===== src/rtl/dcsk_tx_sched.sv =====
// Frame scheduler for the DCSK transmitter: queues {msg, sf} requests, paces one
// frame (on-air chips plus guard gap) at a time and applies pending seed updates.
module dcsk_tx_sched #(
    parameter int unsigned DEPTH = 4,
    parameter int unsigned GUARD = 4
) (
    input  logic                       i_clk,
    input  logic                       i_rst_n,
    input  logic                       i_req_valid,
    input  logic [31:0]                i_req_msg,
    input  logic [1:0]                 i_req_sf,
    output logic                       o_req_ready,
    input  logic [7:0]                 i_seed,
    input  logic                       i_seed_wr,
    output logic [31:0]                o_msg,
    output logic [1:0]                 o_sf,
    output logic [7:0]                 o_seed,
    output logic                       o_load_seed,
    output logic                       o_send,
    output logic                       o_busy,
    output logic                       o_frame_done,
    output logic [$clog2(DEPTH+1)-1:0] o_level
);
    localparam int unsigned AW = $clog2(DEPTH);
    localparam int unsigned LW = $clog2(DEPTH + 1);

    typedef enum logic [1:0] {IDLE, LOAD, SEND, WAIT} state_t;
    state_t state, state_nxt;

    logic [31:0]   mem_msg [DEPTH];
    logic [1:0]    mem_sf  [DEPTH];
    logic [AW-1:0] wr_ptr, rd_ptr;
    logic [LW-1:0] level_nxt;
    logic [12:0]   cnt, frame_last;
    logic          pending, push, pop;

    assign push       = i_req_valid && o_req_ready;
    assign level_nxt  = o_level + LW'(push) - LW'(pop);
    // o_sf already holds the popped entry's SF by the time SEND loads the counter
    assign frame_last = (13'd512 << o_sf) + 13'(GUARD) - 13'd1;

    always_comb begin
        state_nxt = state;
        pop       = 1'b0;
        case (state)
            IDLE: begin
                if (o_level != '0) begin
                    pop       = 1'b1;
                    state_nxt = pending ? LOAD : SEND;
                end
            end
            LOAD:    state_nxt = SEND;
            SEND:    state_nxt = WAIT;
            WAIT:    if (cnt == '0) state_nxt = IDLE;
            default: state_nxt = IDLE;
        endcase
    end

    always_ff @(posedge i_clk) begin
        if (!i_rst_n) state <= IDLE;
        else          state <= state_nxt;
    end

    always_ff @(posedge i_clk) begin
        if (push) begin
            mem_msg[wr_ptr] <= i_req_msg;
            mem_sf[wr_ptr]  <= i_req_sf;
        end
    end

    always_ff @(posedge i_clk) begin
        if (!i_rst_n) begin
            wr_ptr       <= '0;
            rd_ptr       <= '0;
            o_level      <= '0;
            o_req_ready  <= 1'b1;
            o_msg        <= '0;
            o_sf         <= '0;
            o_seed       <= '0;
            pending      <= 1'b0;
            cnt          <= '0;
            o_load_seed  <= 1'b0;
            o_send       <= 1'b0;
            o_busy       <= 1'b0;
            o_frame_done <= 1'b0;
        end else begin
            if (push) wr_ptr <= wr_ptr + AW'(1);
            if (pop) begin
                rd_ptr <= rd_ptr + AW'(1);
                o_msg  <= mem_msg[rd_ptr];
                o_sf   <= mem_sf[rd_ptr];
            end
            o_level     <= level_nxt;
            o_req_ready <= (level_nxt != LW'(DEPTH));

            // a write coinciding with the LOAD-cycle clear keeps the flag set
            if (i_seed_wr) begin
                o_seed  <= i_seed;
                pending <= 1'b1;
            end else if (state == LOAD) begin
                pending <= 1'b0;
            end

            if (state == SEND)                     cnt <= frame_last;
            else if (state == WAIT && cnt != '0)   cnt <= cnt - 13'd1;

            // strobes are registered from next state so they line up with it
            o_load_seed  <= (state_nxt == LOAD);
            o_send       <= (state_nxt == SEND);
            o_busy       <= (state_nxt != IDLE);
            o_frame_done <= (state == WAIT) && (cnt == 13'd1);
        end
    end
endmodule


===== config.mk =====
export PLATFORM = ihp-sg13g2
export DESIGN_NAME = dcsk_tx_sched
export DESIGN_NICKNAME = d
export VERILOG_FILES = /design/src/rtl/dcsk_tx_sched.sv
export SDC_FILE = /design/constraint.sdc
export NUM_CORES = 1
export LEC_CHECK = 0
export ABC_AREA = 1
export BUFFER_PORTS_ARGS = -buffer_cell sg13g2_buf_2
export CELL_PAD_IN_SITES_DETAIL_PLACEMENT = 1
export CELL_PAD_IN_SITES_GLOBAL_PLACEMENT = 2
export CORE_ASPECT_RATIO = 1.5
export CORE_MARGIN = 20
export CORE_UTILIZATION = 40
export DETAILED_ROUTE_END_ITERATION = 8
export PLACE_DENSITY = 0.94
export SLEW_MARGIN = 10
export SYNTH_ARGS = -nofsm -noshare
export SYNTH_HDL_FRONTEND = slang
export SYNTH_SLANG_ARGS = --single-unit

===== constraint.sdc =====
create_clock -name i_clk -period 1.6 [get_ports i_clk]
set_input_delay 0 -clock i_clk [delete_from_list [all_inputs] [get_ports i_clk]]
set_output_delay 0 -clock i_clk [all_outputs]
set_load 0.02 [all_outputs]

==> flow_summary_export.csv, run 1 <==
group,metric,value,unit
status,status,"finished clean",
critical_path,cp.arrival,1630,ps
timing,holdWs,106.8,ps
place,place_area,0.01969,mm^2
clock_network,cts_tree,"built",
route,first_pass_iters,4,
die,ios,96,
timing,post-route-period-util,90.51,%
min_path,worstHoldEndpoint,"wr_ptr[0]",
clock_network,root_buffer,"buf_8",
logic_synthesis,synth.avg_cell_area,16.95,um^2
global_route,antenna_found_initial,0,
die,fp.dieW,208.2,um
timing,fin_tns_setup,0,ps
global_route,grt_pass1_vias,8120,
route,finalWirelength,34520,um
critical_path,cp-start-kind,"input pin",
clock_network,cts_buffer_depth,3,
power,power.density,923.1,mW/mm^2
critical_path,endpoint_kind,"flop",
place,dp_cells,1343,
global_route,grt_max_degree,9,
logic_synthesis,synth_seq_area_share,59.44,%
route,routed-wl-metal3,13470,um
route,post_drt_wl_per_cell,24.30,um
critical_path,r2r_slack,200,ps
logic_synthesis,synth_cell_types,29,
timing,rsz0062_at_grt,"false",
clock_network,h-tree-depth,2,
timing,worst_slew_pin_slew,329.3,ps
critical_path,worstPathMaxFanout,8,
cells_and_area,syn_to_final_growth,28.45,%
die,core_region_area,0.04191,mm^2
logic_synthesis,netlist_area,0.01698,mm^2
cells_and_area,final_cells,1421,
timing,maxSlewViolCount,0,
route,routed_via_density,5.332,
critical_path,reg2regPathDepth,6,
route,metal4WireLength,485,um
logic_synthesis,yosys_warnings,1,
die,fp.dieArea,0.06087,mm^2
place,dp_hpwl,26400,um
timing,setup_viol,0,
route,vias,7577,
timing,final.setup_skew,5.767,ps
clock_network,cts_setup_buffers,0,
min_path,hp-class,"input pin to flop",
cells_and_area,drive_gt1_share,12.10,%
logic_synthesis,ys_ff_latch,206,
die,dieHeight,292.3,um
power,ir_worst_vdd,0.02132,V
place,gp_congestion,0.4809,
global_route,grt_usage,7.562,%
cells_and_area,final_util,52.03,%
die,rows,66,
critical_path,reg2reg_from,"o_req_ready",
die,well_tap_count,0,
logic_synthesis,synth_cells,1002,
critical_path,r2r_end,"mem_msg[0][15]",
timing,timing.fmax,0.6906,GHz
clock_network,numCtsBuffers,31,
global_route,grt_pass1_wl,54150,um
route,detail-route-antenna-nets,0,
place,port_buffers,95,
route,drc,0,
clock_network,clk_latency,300,ps
clock_network,cts.sinks,206,
die,start_util,40.51,%
route,drt_iter0_drc,297,
power,p_leak,1245,nW
flow_run,cap_violations,0,
min_path,hold_path_depth,5,
cells_and_area,diodes,0,
timing,hold_viol,0,
global_route,overflow,0,
min_path,min_from,"i_req_valid",
timing,drv_fanout,0,
critical_path,worstSetupPathType,"input pin to flop",
cells_and_area,fin_area,0.02181,mm^2
timing,finalCriticalPeriod,1448,ps
route,wl_metal2,20570,um
critical_path,worstPathRequired,1780,ps
clock_network,clkSlewWorstSetupHoldPaths,30,ps
timing,slew_headroom,86.87,%
cells_and_area,nNetsFinal,1466,
## timing repair
action,in CTS,in global routing
hold buffers,44,0
gates resized for setup,0,1
setup endpoints to repair,0,1
endpoints found under the hold margin,150,0
## metal layers
layer	share of wire [%]	track usage, %	up-vias
Metal1	-	-	4133
Metal5	0	0	-
Metal3	39	10.69	63
Metal2	60	20.44	3381
Metal4	1.4	0.09371	0
## placed cells by master, fill, tap and decap left out
| cell | instances |
|---|---|
| dfrbpq_1 | 206 |
| tiehi | 206 |
| o21ai_1 | 189 |
| nand2_1 | 162 |
| buf_2 | 119 |
| inv_1 | 99 |
| a21oi_1 | 88 |
| buf_1 | 79 |
| dlygate4sd3_1 | 44 |
| nand2b_1 | 36 |
| mux2_1 | 34 |
| a22oi_1 | 34 |
| buf_16 | 28 |
| nor2_1 | 25 |
| nand3_1 | 18 |
| nor3_1 | 8 |
| buf_8 | 7 |
| xnor2_1 | 6 |
| nor2_2 | 5 |
| and2_1 | 5 |
| buf_4 | 5 |
| nand2_2 | 3 |
| nor2b_1 | 3 |
| nor4_1 | 3 |
| nor3_2 | 2 |
| inv_2 | 2 |
| nand3b_1 | 1 |
| inv_4 | 1 |
| or2_1 | 1 |
| nand4_1 | 1 |
| xor2_1 | 1 |
## flip-flops by register name, summed over array words and instances (netlist names)
signal and count:
o_frame_done 1, o_sf 2, o_load_seed 1, o_req_ready 1, mem_sf 8, cnt 13, o_level 3, state 2
mem_msg 128, wr_ptr 2, o_busy 1, pending 1, o_msg 32, o_send 1, o_seed 8, rd_ptr 2
## layout make-up
type | instances | area (um^2)
fill | 2878 | 20100
sequential | 206 | 10090
multi-input combinational | 625 | 5779
timing repair buffer | 249 | 2491
tie | 206 | 1495
clock buffer | 33 | 1388
inverter | 101 | 557.0
clock inverter | 1 | 7.258
## cells by family after synthesis
group / count (synthesis) / share of synthesized area [%]
AOI/OAI and AO/OA: 311 / 16.97
xor gates and xnor gates: 7 / 0.5985
DFF: 206 / 59.44
other: 1 / 0.04275
and+or+nand+nor: 273 / 12.80
buffers and inverters: 170 / 6.508
muxes: 34 / 3.634
## stage by stage
step	worst slack [ps]	power, mW
global route	38.78	21.18
detailed placement	215.0	15.88
global placement	212.6	15.66
finish	151.9	20.13
floorplan	435.3	14.03
CTS	139.5	20.27
## where the power goes
group | total (mW) | switching (mW) | internal [mW]
clock network | 4.25 | 1.49 | 2.76
registers | 10.6 | 0.696 | 9.92
logic | 5.26 | 3.10 | 2.16
total | 20.1 | 5.29 | 14.8
## critical path, stage by stage
cell and delay, ps:
dlygate4sd3_1 350, buf_2 140, buf_2 200, buf_2 170, buf_1 200, o21ai_1 90, a21oi_1 80, dlygate4sd3_1 380
## synth_stat cells, drive strengths merged
| cell | instances | area [um^2] |
|---|---|---|
| dfrbpq | 206 | 10090 |
| o21ai | 189 | 1715 |
| nand2 | 165 | 1205 |
| inv | 101 | 557.0 |
| a21oi | 88 | 798.3 |
| buf | 69 | 547.9 |
| nand2b | 36 | 326.6 |
| a22oi | 34 | 368.9 |
| mux2 | 34 | 616.9 |
| nor2 | 30 | 235.9 |
| nand3 | 18 | 163.3 |
| nor3 | 10 | 105.2 |
| xnor2 | 6 | 87.09 |
| and2 | 5 | 45.36 |
| nor2b | 3 | 27.22 |
| nor4 | 3 | 32.66 |
| nand3b | 1 | 12.70 |
| nand4 | 1 | 10.89 |
| or2 | 1 | 9.072 |
| tiehi | 1 | 7.258 |
| xor2 | 1 | 14.52 |
## worst max-delay path by stage
stage | startpoint | endpoint | cells after the start
after floorplan | cnt[4] | o_send | 9
after global placement | o_req_ready | mem_msg[0][15] | 6
after detailed placement | o_req_ready | mem_msg[1][11] | 6
after CTS | o_req_ready | mem_msg[1][5] | 7
after global routing | o_req_ready | mem_msg[0][11] | 6
final | i_rst_n | o_seed[5] | 8
Note: power is estimated with default switching activity, not from simulation.
==> run 2: changes to the inputs <==
--- a/config.mk
+++ b/config.mk
@@ -6,7 +6,7 @@
 export NUM_CORES = 1
 export LEC_CHECK = 0
 export ABC_AREA = 1
-export BUFFER_PORTS_ARGS = -buffer_cell sg13g2_buf_2
+export BUFFER_PORTS_ARGS = -buffer_cell sg13g2_buf_1
 export CELL_PAD_IN_SITES_DETAIL_PLACEMENT = 1
 export CELL_PAD_IN_SITES_GLOBAL_PLACEMENT = 2
 export CORE_ASPECT_RATIO = 1.5
==> run 2 against run 1 <==
Effect of this change: cell count is 0.35% lower; clock-buffer cell count unchanged; maximum frequency is 5.3% higher; worst hold slack got worse by 100 ps; sequential share of layout area increased by 0.51 points; largest power group unchanged; highest routed layer unchanged.
==> flow_summary_export.csv, run 2 (same netlist as run 1, synthesis figures left out) <==
group,metric,value,unit
clock_network,numCtsBuffers,31,
cells_and_area,fill_cells,2841,
clock_network,cts.sinks,206,
power,p_int,14.70,mW
clock_network,cts_buffer_depth,3,
power,ir_worst_vdd,0.01966,V
route,drc,0,
cells_and_area,final_util,51.46,%
route,routed_via_density,5.299,
power,combPwrFrac,25.6,%
timing,maxSlewViolCount,0,
timing,final.setup_skew,6.497,ps
power,p_leak,1259,nW
clock_network,cts_tree,"built",
power,power.density,926.1,mW/mm^2
global_route,grt_usage,7.479,%
place,dp_hpwl,26740,um
route,drt_iter0_drc,235,
power,power,19.98,mW
cells_and_area,syn_to_final_growth,27.04,%
cells_and_area,reg_top3,"mem_msg x128, o_msg x32, cnt x13",
timing,worst_slew_pin_slew,253.5,ps
cells_and_area,seq_area,0.01009,mm^2
die,fp.dieW,208.2,um
global_route,overflow,0,
cells_and_area,diodes,0,
route,vias,7504,
clock_network,cts_hold_buffers,43,
global_route,grt_max_degree,9,
route,post_drt_wl_per_cell,24.28,um
route,detail-route-antenna-nets,0,
critical_path,cp-start-kind,"flop",
critical_path,worstPathMaxFanout,8,
cells_and_area,top_register,"mem_msg",
die,dieHeight,292.3,um
status,status,"finished clean",
clock_network,clkSlewWorstSetupHoldPaths,30,ps
cells_and_area,drive_gt1_share,4.590,%
timing,post-route-period-util,85.97,%
die,ios,96,
cells_and_area,nNetsFinal,1461,
clock_network,root_buffer,"buf_8",
timing,holdWs,2.764,ps
power,pwr-share-clk,21.2,%
timing,drv_fanout,0,
timing,fin_tns_setup,0,ps
timing,rsz0062_at_grt,"false",
power,switching_power,5.278,mW
critical_path,worstPathRequired,1760,ps
timing,finalCriticalPeriod,1375,ps
die,start_util,40.51,%
clock_network,cts_setup_buffers,0,
cells_and_area,multi_input_area,0.005775,mm^2
timing,slew_headroom,89.89,%
die,fp.dieArea,0.06087,mm^2
flow_run,cap_violations,0,
min_path,hp-class,"input pin to flop",
timing,setup_viol,0,
critical_path,cp.arrival,1540,ps
clock_network,cts_resized,0,
global_route,grt_pass1_vias,8056,
die,core_region_area,0.04191,mm^2
clock_network,h-tree-depth,2,
route,finalWirelength,34380,um
place,gp_congestion,0.4815,
clock_network,clk_latency,300,ps
die,well_tap_count,0,
global_route,antenna_found_initial,0,
cells_and_area,largest_reg_flops,128,
cells_and_area,mostFrequentLayoutCells,"206 x dfrbpq_1, 206 x tiehi, 189 x o21ai_1",
timing,timing.fmax,0.7270,GHz
die,rows,66,
route,first_pass_iters,4,
timing,hold_viol,0,
power,p_seq_share,53.3,%
place,port_buffers,95,
critical_path,worstSetupPathType,"flop to flop",
global_route,grt_pass1_wl,53440,um
critical_path,endpoint_kind,"flop",
power,power_switching_share,26.42,%
[run 2: changes by cell type in the layout (fill, tap and decap cells not counted), sizes merged]
| cell | previous run | this run |
|---|---|---|
| buf | 238 | 234 |
| dlygate4sd3 | 44 | 43 |
[run 2: final cells by class]
class / instances / share of cell area (%)
clock buffer: 33 / 6.435
clock inverter: 1 / 0.03365
inverter: 101 / 2.582
multi-input combinational: 625 / 26.77
sequential: 206 / 46.79
tie: 206 / 6.931
timing repair buffer: 244 / 10.46
[run 2: worst max-delay path: stages, from the launching register on]
cell	delay, ps
dfrbpq_1	180
nand2_1	160
nor3_1	190
buf_1	200
buf_1	150
buf_1	210
nand2_1	100
o21ai_1	50
[run 2: power by group through the flow]
stage                     Clock, mW  Sequential (mW)  Combinational (mW)
after floorplan                   0             10.7                3.32
after global placement            0             10.6                4.88
after detailed placement          0             10.7                5.04
after CTS                      4.29             10.7                5.17
after global routing           4.47             10.8                5.74
final                          4.23             10.6                5.11
[run 2: layer usage]
layer	share of wire (%)	routed length, um	global-route usage [%]	vias to the layer above
Metal3	38	12990	10.18	60
Metal5	0	0	0	-
Metal2	61	20950	20.80	3319
Metal1	-	-	-	4125
Metal4	1.3	440	0	0
[run 2: path summary, 6_finish.rpt]
kind,to,slack (ps),from,cells past startpoint
setup reg to reg,mem_msg[2][22],220,o_req_ready,7
setup / recovery,mem_msg[2][22],220,o_req_ready,7
hold reg to reg,mem_msg[3][22],290,mem_msg[3][22],2
hold / removal,o_msg[25],3,i_rst_n,3
[run 2: metrics by stage]
stage          std cells  setup slack [ps]  area (um^2)
5_1_grt             1416             42.88        21570
2_1_floorplan       1207             435.3        18470
3_3_place_gp        1339             278.1        19470
4_1_cts             1416             216.4        21570
3_5_place_dp        1339             240.7        19470
6_report            1416             224.5        21570
